### config.mk
export PLATFORM = ihp-sg13g2
export DESIGN_NAME = main_memory_ctrl
export DESIGN_NICKNAME = d
export VERILOG_FILES = /design/src/rtl/main_memory_ctrl.sv
export SDC_FILE = /design/constraint.sdc
export NUM_CORES = 1
export LEC_CHECK = 0
export BUFFER_PORTS_ARGS = -buffer_cell sg13g2_buf_4
export CORE_ASPECT_RATIO = 0.5
export CORE_MARGIN = 20
export CORE_UTILIZATION = 44
export CTS_CLUSTER_SIZE = 8
export DETAILED_ROUTE_END_ITERATION = 8
export PLACE_DENSITY = 0.63
export SYNTH_ARGS = -nofsm -noshare
export SYNTH_HDL_FRONTEND = slang
export SYNTH_SLANG_ARGS = --single-unit
### constraint.sdc
create_clock -name clk -period 7.4 [get_ports clk]
set_input_delay 1.48 -clock clk [delete_from_list [all_inputs] [get_ports clk]]
set_output_delay 1.48 -clock clk [all_outputs]
set_load 0.02 [all_outputs]
### src/rtl/main_memory_ctrl.sv
// Block-granular backing store behind the L2: whole-block reads/writes that
// complete after a fixed access latency with a one-cycle mem_ready pulse.
module main_memory_ctrl #(
    parameter int unsigned             DATA_WIDTH = 8,
    parameter int unsigned             ADDR_WIDTH = 4,
    parameter int unsigned             BLOCK_SIZE = 4,
    parameter int unsigned             LATENCY    = 3,
    parameter logic [DATA_WIDTH-1:0]   INIT_BYTE  = 8'h00
) (
    input  logic                             clk,
    input  logic                             rst,
    input  logic [ADDR_WIDTH-1:0]            mem_addr,
    input  logic [BLOCK_SIZE*DATA_WIDTH-1:0] mem_data_in,
    input  logic                             mem_read,
    input  logic                             mem_write,
    output logic [BLOCK_SIZE*DATA_WIDTH-1:0] mem_data_block,
    output logic                             mem_ready,
    output logic                             busy,
    output logic                             proto_err,
    output logic [15:0]                      read_count,
    output logic [15:0]                      write_count
);

    localparam int unsigned OFFSET_W   = $clog2(BLOCK_SIZE);
    localparam int unsigned IDX_W      = ADDR_WIDTH - OFFSET_W;
    localparam int unsigned IDX_SW     = (IDX_W > 0) ? IDX_W : 1;
    localparam int unsigned NUM_BLOCKS = (1 << ADDR_WIDTH) / BLOCK_SIZE;
    localparam int unsigned BLK_W      = BLOCK_SIZE * DATA_WIDTH;
    localparam int unsigned CNT_W      = (LATENCY > 1) ? $clog2(LATENCY) : 1;

    typedef enum logic [1:0] {IDLE, BUSY, RESP, TURN} state_t;

    state_t             state_q, state_d;
    logic [CNT_W-1:0]   cnt_q, cnt_d;
    logic [IDX_SW-1:0]  idx_q;
    logic [BLK_W-1:0]   wdata_q;
    logic               is_write_q;
    logic               capture_c;
    logic               op_write_c;
    logic [IDX_SW-1:0]  op_idx_c;
    logic [BLK_W-1:0]   op_data_c;
    logic               commit_c;
    logic [BLK_W-1:0]   mem_q [NUM_BLOCKS];

    // Next-state, latency counter and effective-operation selection
    always_comb begin
        state_d    = state_q;
        cnt_d      = cnt_q;
        capture_c  = 1'b0;
        case (state_q)
            IDLE: begin
                if (mem_read || mem_write) begin
                    capture_c = 1'b1;
                    cnt_d     = CNT_W'(LATENCY - 1);
                    state_d   = (LATENCY == 1) ? RESP : BUSY;
                end
            end
            BUSY: begin
                if (cnt_q == '0) begin
                    state_d = RESP;
                end else begin
                    cnt_d = cnt_q - CNT_W'(1);
                end
            end
            RESP:    state_d = TURN;
            TURN:    state_d = IDLE;
            default: state_d = IDLE;
        endcase
        // With LATENCY=1 the commit coincides with capture, so use live inputs then
        op_write_c = capture_c ? mem_write : is_write_q;
        op_idx_c   = capture_c ? IDX_SW'(mem_addr >> OFFSET_W) : idx_q;
        op_data_c  = capture_c ? mem_data_in : wdata_q;
        commit_c   = (state_d == RESP);
    end

    // State register
    always_ff @(posedge clk or posedge rst) begin
        if (rst) begin
            state_q <= IDLE;
        end else begin
            state_q <= state_d;
        end
    end

    // Request latch, registered status outputs, read data and counters
    always_ff @(posedge clk or posedge rst) begin
        if (rst) begin
            cnt_q          <= '0;
            idx_q          <= '0;
            wdata_q        <= '0;
            is_write_q     <= 1'b0;
            mem_ready      <= 1'b0;
            busy           <= 1'b0;
            proto_err      <= 1'b0;
            mem_data_block <= '0;
            read_count     <= '0;
            write_count    <= '0;
        end else begin
            cnt_q     <= cnt_d;
            mem_ready <= commit_c;
            busy      <= (state_d != IDLE);
            proto_err <= capture_c && mem_read && mem_write;
            if (capture_c) begin
                idx_q      <= IDX_SW'(mem_addr >> OFFSET_W);
                wdata_q    <= mem_data_in;
                is_write_q <= mem_write;
            end
            if (commit_c) begin
                if (op_write_c) begin
                    write_count <= write_count + 16'd1;
                end else begin
                    read_count     <= read_count + 16'd1;
                    mem_data_block <= mem_q[op_idx_c];
                end
            end
        end
    end

    // Storage array; every byte returns to INIT_BYTE on reset
    always_ff @(posedge clk or posedge rst) begin
        if (rst) begin
            for (int b = 0; b < int'(NUM_BLOCKS); b++) begin
                mem_q[b] <= {BLOCK_SIZE{INIT_BYTE}};
            end
        end else if (commit_c && op_write_c) begin
            mem_q[op_idx_c] <= op_data_c;
        end
    end

endmodule

==> reports/metrics.cfg, run 1 <==
[floorplanning]
ios = 107
taps = 0
die-area_sq_um = 61600
num_rows = 37
core-area_sq_um = 40700
fp.dieH_um = 186
initial_core_util = 0.459
fp.dieW_um = 332

[critical_path]
cp_data_required_time_ns = 7.53
cp_top_family = simple AND/OR/NAND/NOR gates
reg2reg_slack_ns = 5.17
reg2reg_depth = 9
startpoint_type = primary input
crit_arrival_ns = 3.28
critical-path-max-stage-delay_ns = 0.38
r2r-start = state_q[1]
cp_slowest_cell = nor2b_1
crit_type = primary input to flip-flop
path_buf_inv = 3
crit_fanout = 8
timing.rr.end = mem_q[92]
worstPathCellList = buf_4 > or2_1 > nand2_2 > mux2_1 > nor2b_1 > buf_1 > buf_1 > mux2_1
end_kind = flip-flop

[clocking]
clk_path_buf_depth = 3
post-cts-setup-buffers = 0
insertion_delay_ns = 0.25
cts_tree = done
clock_sinks = 234
clkTransAtPathRegs_ns = 0.02
htree_num_levels = 3
clockRootBuffer = buf_16
cts.repair.resized = 0
numCtsBuffers = 39
holdBufCountCts = 0

[global_route]
grt_antenna_before_repair = 0
grtUsageTotal = 0.0692
grt_start_max_net_pins = 9
grt_overflow = 0
grt_pass1_vias = 7221
grt_pass1_wl_mm = 51.0

[power_and_ir_drop]
p_int_uw = 3830
switching_share = 0.224
p_switching_uw = 1100
leakage_uw = 1.34
pwr-share-clk = 0.246
pwr-share-comb = 0.213
power_density_nw_per_um2 = 222
ir_worst_vdd_v = 0.00211
p_seq_frac = 0.541

[cells_and_area]
drive_gt1_frac = 0.152
diodes = 0
area_delta_synth_final_pct = 18.4
nets = 1044
fill_cells = 2061
fin_area_sq_um = 22200

[detailed_routing]
wl_metal3_mm = 15.4
dr_wl_metal4_um = 324
wl_metal2_mm = 16.9
postRouteAntennaNets = 0
drc = 0
wirelength_mm = 32.7
vias_per_cell = 6.60
wl_per_cell_um = 32.5
vias = 6632
drtPass1Iterations = 4
drtIter0Drc = 286

[placement]
post_dp_cell_area_sq_um = 20300
portBuffers = 104
dp_hpwl_mm = 23.9
gp_congestion = 0.490

[worst_hold_path]
hp-start = read_count[15]
hold_depth = 1
whs_endpoint = read_count[15]
hp-class = flip-flop to flip-flop

[sta]
fmax_mhz = 318
rsz0062_at_grt = false
final.setup_skew_ns = 0.00522
period_needed_ns = 3.15
tightest_slew_ns = 0.545
setup_viol = 0
setup_tns_ns = 0
fin_crit_sh = 0.425
finalHoldViolCount = 0
drv_fanout = 0
relSlewSlack = 0.782
slew_viol_final = 0

[synthesis]
synth_seq_cells = 234
avgSynthCellArea_sq_um = 22.8
yosysSeqAreaShare = 0.612
syn_inst = 822
ys_warn_count = 1
syn_area_sq_um = 18700
synth_cell_types = 33
syn_nets = 862

[flow_run]
cap_violations = 0

[run_status]
status = complete, no violations

## through the flow
stage / utilization / power, uW / setup WS (ns) / instances / hold slack [ns]
2_1_floorplan: - / 3400 / 1.75 / 822 / 0.292
3_3_place_gp: 0.497 / 3700 / 4.04 / 963 / 0.273
3_5_place_dp: 0.497 / 3730 / 4.02 / 963 / 0.275
4_1_cts: 0.544 / 4950 / 4.28 / 1005 / 0.282
5_1_grt: 0.544 / 5120 / 4.18 / 1005 / 0.298
6_report: 0.544 / 4930 / 4.25 / 1005 / 0.279
## how the worst max path moves through the flow
stage,cells past startpoint,start,slack (ns),endpoint
after global placement,9,mem_read,4.04,mem_q[82]
after detailed placement,9,mem_read,4.02,mem_q[92]
final,8,mem_read,4.25,mem_q[50]
after CTS,9,mem_read,4.28,mem_q[92]
after floorplan,1,rst,1.75,busy
after global routing,9,mem_read,4.18,mem_q[92]
## sequential cells by signal, indices dropped and copies added, names as in the netlist
register and cells:
write_count 16, is_write_q 1, proto_err 1, idx_q 2, mem_data_block 32, state_q 2
read_count 16, busy 1, mem_ready 1, cnt_q 2, wdata_q 32, mem_q 128
## cell families after synthesis
| kind of cell | share of synthesized area |
|---|---|
| multiplexers | 0.156 |
| flip-flops | 0.612 |
| XOR/XNOR | 0.0256 |
| AND/OR/NAND/NOR | 0.0816 |
| buffers and inverters | 0.0453 |
| AO/OA/AOI/OAI | 0.0790 |
## power by group through the flow
stage          clock network (uW)  logic [uW]  registers, uW
2_1_floorplan                   0         706           2690
3_3_place_gp                    0        1040           2670
3_5_place_dp                    0        1050           2680
4_1_cts                      1220        1060           2670
5_1_grt                      1270        1150           2700
6_report                     1210        1050           2660
## cell usage in the layout (no fill, tap or decap), drive strengths merged
cell type	count
nand4	8
nand2	20
a21o	1
nand3	22
xor2	9
and3	24
dfrbpq	234
or2	4
and4	7
nor3	3
a221oi	22
mux2	161
nor4	3
a21oi	47
xnor2	24
a22oi	2
or4	1
and2	14
o21ai	77
or3	10
nor2b	2
buf	245
nor2	34
nand2b	3
inv	28
## per-layer routing
metal	track usage	part of all wire	vias up
Metal5	0	0	-
Metal2	0.165	0.52	3109
Metal1	-	-	3455
Metal4	0	0.0099	0
Metal3	0.118	0.47	68
## synth_stat cells
library cell | count | share of area
a21o_1 | 1 | 0.00068
a21oi_1 | 47 | 0.023
a221oi_1 | 22 | 0.017
a22oi_1 | 2 | 0.0012
and2_1 | 14 | 0.0068
and3_1 | 24 | 0.016
and4_1 | 7 | 0.0054
buf_1 | 24 | 0.0093
buf_16 | 1 | 0.0024
buf_2 | 23 | 0.011
buf_4 | 7 | 0.0054
buf_8 | 7 | 0.0088
dfrbpq_1 | 234 | 0.61
inv_1 | 28 | 0.0081
mux2_1 | 161 | 0.16
nand2_1 | 18 | 0.0070
nand2_2 | 2 | 0.0012
nand2b_1 | 2 | 0.00097
nand2b_2 | 1 | 0.00078
nand3_1 | 22 | 0.011
nand4_1 | 8 | 0.0047
nor2_1 | 32 | 0.012
nor2_2 | 2 | 0.0012
nor2b_1 | 2 | 0.00097
nor3_1 | 3 | 0.0015
nor4_1 | 2 | 0.0012
nor4_2 | 1 | 0.0012
o21ai_1 | 77 | 0.037
or2_1 | 4 | 0.0019
or3_1 | 10 | 0.0068
or4_2 | 1 | 0.00087
xnor2_1 | 24 | 0.019
xor2_1 | 9 | 0.0070
## area by class of cell
| cell class | instances | area [sq um] | share of cell area |
|---|---|---|---|
| Sequential cell | 234 | 11500 | 0.517 |
| Inverter | 28 | 152 | 0.00688 |
| Timing Repair Buffer | 203 | 2230 | 0.101 |
| Clock buffer | 42 | 1910 | 0.0860 |
| Multi-Input combinational cell | 498 | 6410 | 0.289 |
Power figures use the tool's default switching activity.
==> run 2, diff against run 1 <==
--- a/config.mk
+++ b/config.mk
@@ -5,13 +5,14 @@
 export SDC_FILE = /design/constraint.sdc
 export NUM_CORES = 1
 export LEC_CHECK = 0
+export ABC_AREA = 1
 export BUFFER_PORTS_ARGS = -buffer_cell sg13g2_buf_4
 export CORE_ASPECT_RATIO = 0.5
 export CORE_MARGIN = 20
 export CORE_UTILIZATION = 44
 export CTS_CLUSTER_SIZE = 8
 export DETAILED_ROUTE_END_ITERATION = 8
-export PLACE_DENSITY = 0.63
+export PLACE_DENSITY = 0.66
 export SYNTH_ARGS = -nofsm -noshare
 export SYNTH_HDL_FRONTEND = slang
 export SYNTH_SLANG_ARGS = --single-unit
==> constraint.sdc (replaced) <==
create_clock -name clk -period 2.58 [get_ports clk]
set_input_delay 0.516 -clock clk [delete_from_list [all_inputs] [get_ports clk]]
set_output_delay 0.516 -clock clk [all_outputs]
set_load 0.02 [all_outputs]
==> reports/metrics.cfg, run 2 <==
[global_route]
grt.busiest_layer = Metal2
metal2_usage = 0.159
grt_pass1_wl_mm = 47.9
grt_start_max_net_pins = 9
grtUsagemetal3 = 0.112
grt_use_metal4 = 0
grt_overflow = 0
grtUsageTotal = 0.0665
grt_antenna_before_repair = 0
grt_pass1_vias = 7002

[floorplanning]
die-area_sq_um = 59800
fp.dieW_um = 326
taps = 0
core-area_sq_um = 40000
ios = 107
num_rows = 37
initial_core_util = 0.451
fp.dieH_um = 183

[placement]
dp_hpwl_mm = 22.1
gp_congestion = 0.488
portBuffers = 104
pre_cts_ws_ns = 0.228

[sta]
slew_viol_final = 0
finalHoldViolCount = 0
tightest_slew_ns = 0.483
final.setup_skew_ns = 0.00385
worst_slack_ns = 0.526
setup_viol = 0
fin_crit_sh = 0.796
fmax_mhz = 487
period_needed_ns = 2.05
drv_fanout = 0
relSlewSlack = 0.807
setup_tns_ns = 0
rsz0062_at_grt = false

[synthesis]
synthFlopType = dfrbpq_1
synth_seq_cells = 234
syn_area_sq_um = 18000
ys_top_cells_by_area = dfrbpq_1 (64%), mux2_1 (16%), nand2_1 (4.0%), a21oi_1 (3.0%), a22oi_1 (2.3%)
syn_inst = 783
ys_warn_count = 1
syn_nets = 823
synth_cell_types = 28
synth_most_common_cell = dfrbpq_1
synth_commonest_cells = dfrbpq_1 (234), mux2_1 (160), nand2_1 (99), a21oi_1 (60), inv_1 (40)
avgSynthCellArea_sq_um = 23.1
yosysTopAreaCellShare = 0.635
yosysSeqAreaShare = 0.635
yosys.area.top_type = dfrbpq_1

[critical_path]
worstPathCellList = buf_4 > o21ai_1 > nand2b_1 > nor2b_1 > nor3_2 > buf_1 > mux2_1
critical-path-max-stage-delay_ns = 0.38
cp.depth = 7
startpoint_type = primary input
reg2reg_slack_ns = 0.73
crit_fanout = 8
reg2reg_depth = 8
cp_slowest_cell = o21ai_1
crit_type = primary input to flip-flop
cp_data_required_time_ns = 2.71
cp_top_family = simple AND/OR/NAND/NOR gates
end_kind = flip-flop
path_buf_inv = 2
crit_arrival_ns = 2.19

[cells_and_area]
drive_gt1_frac = 0.188
largest_register = mem_q
diodes = 0
fill_cells = 2033
reg.largest.list = mem_q (128), mem_data_block (32), wdata_q (32)
area_delta_synth_final_pct = 20.6
fin_util = 0.544
nets = 1027
final_common_cell = dfrbpq_1
final_cell_mix = dfrbpq_1 (234), mux2_1 (160), buf_4 (105)
largest_reg_flops = 128

[detailed_routing]
drc = 0
postRouteAntennaNets = 0
vias_per_cell = 6.26
vias = 6180
wl_per_cell_um = 30.4
wirelength_mm = 30.1
drtIter0Drc = 257
drtPass1Iterations = 4

[clocking]
holdBufCountCts = 0
cts_tree = done
clock_sinks = 234
post-cts-setup-buffers = 0
insertion_delay_ns = 0.25
clkTransAtPathRegs_ns = 0.02
numCtsBuffers = 39
cts.repair.resized = 0
clockRootBuffer = buf_16
clk_path_buf_depth = 3
htree_num_levels = 3

[worst_hold_path]
hold_depth = 1
hp-class = flip-flop to flip-flop

[power_and_ir_drop]
leakage_uw = 1.32
ir_worst_vdd_v = 0.00575
power_density_nw_per_um2 = 644

[run_status]
status = complete, no violations

[flow_run]
cap_violations = 0

run 2: cell types whose count changed in the layout (fill, tap and decap cells not counted), sizes merged, moves of 11 or more:
cell    before  now
nand2       20  101
o21ai       77    6
a22oi        2   38
and3        24    1
a221oi      22    0
a21oi       47   61
inv         28   41
nand3       22   11
run 2: layout make-up:
| type | instances | area [sq um] | area share |
|---|---|---|---|
| multi-input cells | 469 | 5800 | 0.267 |
| repair buffers | 202 | 2360 | 0.108 |
| inverters | 41 | 234 | 0.0108 |
| clock buffers | 42 | 1910 | 0.0875 |
| flip-flops and latches | 234 | 11500 | 0.527 |
run 2: path summary, 6_finish.rpt:
path / start / end
min in group asynchronous: rst / mem_q[124]
max in group asynchronous: rst / cnt_q[1]
min reg2reg: write_count[3] / write_count[3]
max reg2reg: state_q[0] / mem_q[79]
min: write_count[3] / write_count[3]
max: mem_read / mem_q[79]
run 2: layer usage:
layer | wire length, um | vias to the layer above
Metal5 | 0 | -
Metal1 | - | 3271
Metal4 | 173 | 0
Metal3 | 13700 | 37
Metal2 | 16200 | 2872
run 2: metrics by stage:
step / power, uW / instance area, sq um / hold slack [ns] / instances
2_1_floorplan: 9500 / 18100 / 0.285 / 783
3_3_place_gp: 10500 / 19900 / 0.281 / 946
3_5_place_dp: 10600 / 19900 / 0.283 / 946
4_1_cts: 14100 / 21800 / 0.290 / 988
5_1_grt: 14600 / 21800 / 0.307 / 988
6_report: 14000 / 21800 / 0.287 / 988
run 2: report_power, final:
| group | switching (uW) | internal [uW] | total (uW) |
|---|---|---|---|
| sequential | 484 | 7010 | 7490 |
| combinational | 1560 | 1490 | 3060 |
| clock | 1100 | 2370 | 3470 |
| total | 3150 | 10900 | 14000 |
run 2: cell families (layout without fill, tap and decap cells):
group                  count (synthesis)  count (layout)  synth area share
AO/OA/AOI/OAI                        105             105            0.0568
buffers and inverters                 80             285            0.0435
flip-flops                           234             234             0.635
XOR/XNOR                              26              26            0.0209
AND/OR/NAND/NOR                      178             178            0.0827
multiplexers                         160             160             0.161
==> run 3, diff against run 2 <==
--- a/config.mk
+++ b/config.mk
@@ -5,7 +5,7 @@
 export SDC_FILE = /design/constraint.sdc
 export NUM_CORES = 1
 export LEC_CHECK = 0
-export ABC_AREA = 1
+export ABC_AREA = 0
 export BUFFER_PORTS_ARGS = -buffer_cell sg13g2_buf_4
 export CORE_ASPECT_RATIO = 0.5
 export CORE_MARGIN = 20
==> constraint.sdc (replaced) <==
create_clock -name clk -period 1.8 [get_ports clk]
set_input_delay 0.36 -clock clk [delete_from_list [all_inputs] [get_ports clk]]
set_output_delay 0.36 -clock clk [all_outputs]
set_load 0.02 [all_outputs]
==> reports/metrics.cfg, run 3 (synthesis gave the netlist of run 1 again) <==
[power_and_ir_drop]
ir_worst_vdd_v = 0.0271
power_density_nw_per_um2 = 900
leakage_uw = 1.32
total_power_uw = 20400

[critical_path]
startpoint_type = flip-flop
cp_top_family = buffers and inverters
critical-path-max-stage-delay_ns = 0.25
crit_arrival_ns = 1.73
timing.rr.end = mem_data_block[15]
path_buf_inv = 2
reg2reg_slack_ns = 0.18
crit_fanout = 8
r2r-start = state_q[1]
cp_slowest_cell = buf_1
end_kind = flip-flop
crit_type = flip-flop to flip-flop
worstPathCellList = nor2_1 > nand2_2 > mux2_1 > buf_2 > buf_1 > a221oi_1 > o21ai_1
cp_data_required_time_ns = 1.91
reg2reg_depth = 7

[worst_hold_path]
hp-start = read_count[15]
hold_depth = 1
whs_endpoint = read_count[15]
hp-class = flip-flop to flip-flop

[global_route]
grt_pass1_vias = 7498
grt_start_max_net_pins = 9
grtUsageTotal = 0.0719
grt_antenna_before_repair = 0
grt_pass1_wl_mm = 53.3
grt_overflow = 0

[cells_and_area]
fill_cells = 2043
final_cell_mix = dfrbpq_1 (234), mux2_1 (161), buf_4 (113)
final_common_cell = dfrbpq_1
reg.largest.list = mem_q (128), mem_data_block (32), wdata_q (32)
diodes = 0
nets = 1082
fin_util = 0.556
area_delta_synth_final_pct = 21.0
largest_register = mem_q
drive_gt1_frac = 0.183
fin_cells = 1043
largest_reg_flops = 128

[clocking]
cts.repair.resized = 0
clockRootBuffer = buf_16
clock_sinks = 234
htree_num_levels = 3
holdBufCountCts = 0
clk_path_buf_depth = 3
numCtsBuffers = 39
insertion_delay_ns = 0.25
clkTransAtPathRegs_ns = 0.02
cts_tree = done
post-cts-setup-buffers = 0

[detailed_routing]
wl_per_cell_um = 31.9
vias_per_cell = 6.47
drc = 0
drtIter0Drc = 286
postRouteAntennaNets = 0
wl_metal2_mm = 18.2
dr_wl_metal4_um = 280
drtPass1Iterations = 6
vias = 6748
wl_metal3_mm = 14.8
wirelength_mm = 33.3
top_layer = Metal4

[sta]
final.setup_skew_ns = 0.00423
relSlewSlack = 0.869
holdWs_ns = 0.292
fmax_mhz = 616
period_needed_ns = 1.62
tightest_slew_ns = 0.330
rsz0062_at_grt = false
slew_viol_final = 0
setup_viol = 0
drv_fanout = 0
fin_crit_sh = 0.903
finalHoldViolCount = 0
setup_tns_ns = 0

[run_status]
status = complete, no violations

[floorplanning]
num_rows = 37
die-area_sq_um = 61600
ios = 107
initial_core_util = 0.459
fp.dieW_um = 332
core-area_sq_um = 40700
taps = 0
fp.dieH_um = 186

[placement]
portBuffers = 104
dp_hpwl_mm = 25.0
dp_cells = 1001
gp_congestion = 0.488

[flow_run]
cap_violations = 0

==> run 3: cell types whose count changed in the layout (fill, tap and decap cells not counted), sizes merged, moves of 9 or more <==
cell    change
nand3      +11
a221oi     +22
and3       +23
buf        +39
or3        +10
nor3        -9
and2        +9
o21ai      +71
a21oi      -14
inv        -13
a22oi      -36
nand2      -81
==> run 3: worst max path at each step <==
stage	start	endpoint	slack [ns]	cells past startpoint
after floorplan	rst	busy	0.20	1
after global placement	mem_read	mem_q[50]	0.07	8
after detailed placement	mem_read	mem_data_block[15]	0.03	8
after CTS	state_q[1]	mem_q[61]	0.19	7
after global routing	state_q[1]	mem_data_block[15]	0.05	7
final	state_q[1]	mem_data_block[15]	0.18	7
==> run 3: cell type report <==
| type | instances | area, sq um | share of cell area |
|---|---|---|---|
| Inverter | 28 | 158 | 0.00697 |
| Multi-Input combinational cell | 498 | 6410 | 0.283 |
| Clock buffer | 42 | 1910 | 0.0841 |
| Sequential cell | 234 | 11500 | 0.506 |
| Timing Repair Buffer | 241 | 2720 | 0.120 |
==> run 3: worst register-to-register path: stages (launching register included) <==
cell,delay [ns]
dfrbpq_1,0.22
nor2_1,0.19
nand2_2,0.15
mux2_1,0.24
buf_2,0.17
buf_1,0.25
a221oi_1,0.13
o21ai_1,0.13
==> run 3: where the power goes <==
part | switching (uW) | internal, uW
Combinational | 2230 | 2260
Clock | 1570 | 3390
Sequential | 767 | 10200
==> run 3: per-layer routing <==
layer / vias to the layer above / global-route usage
Metal5: - / 0
Metal4: 0 / 0
Metal2: 3142 / 0.180
Metal3: 58 / 0.115
Metal1: 3548 / -
==> run 3: through the flow <==
stage / setup slack (ns) / area [sq um]
floorplan: 0.203 / 18700
global placement: 0.0708 / 20700
detailed placement: 0.0268 / 20700
CTS: 0.192 / 22700
global route: 0.0521 / 22700
finish: 0.175 / 22700
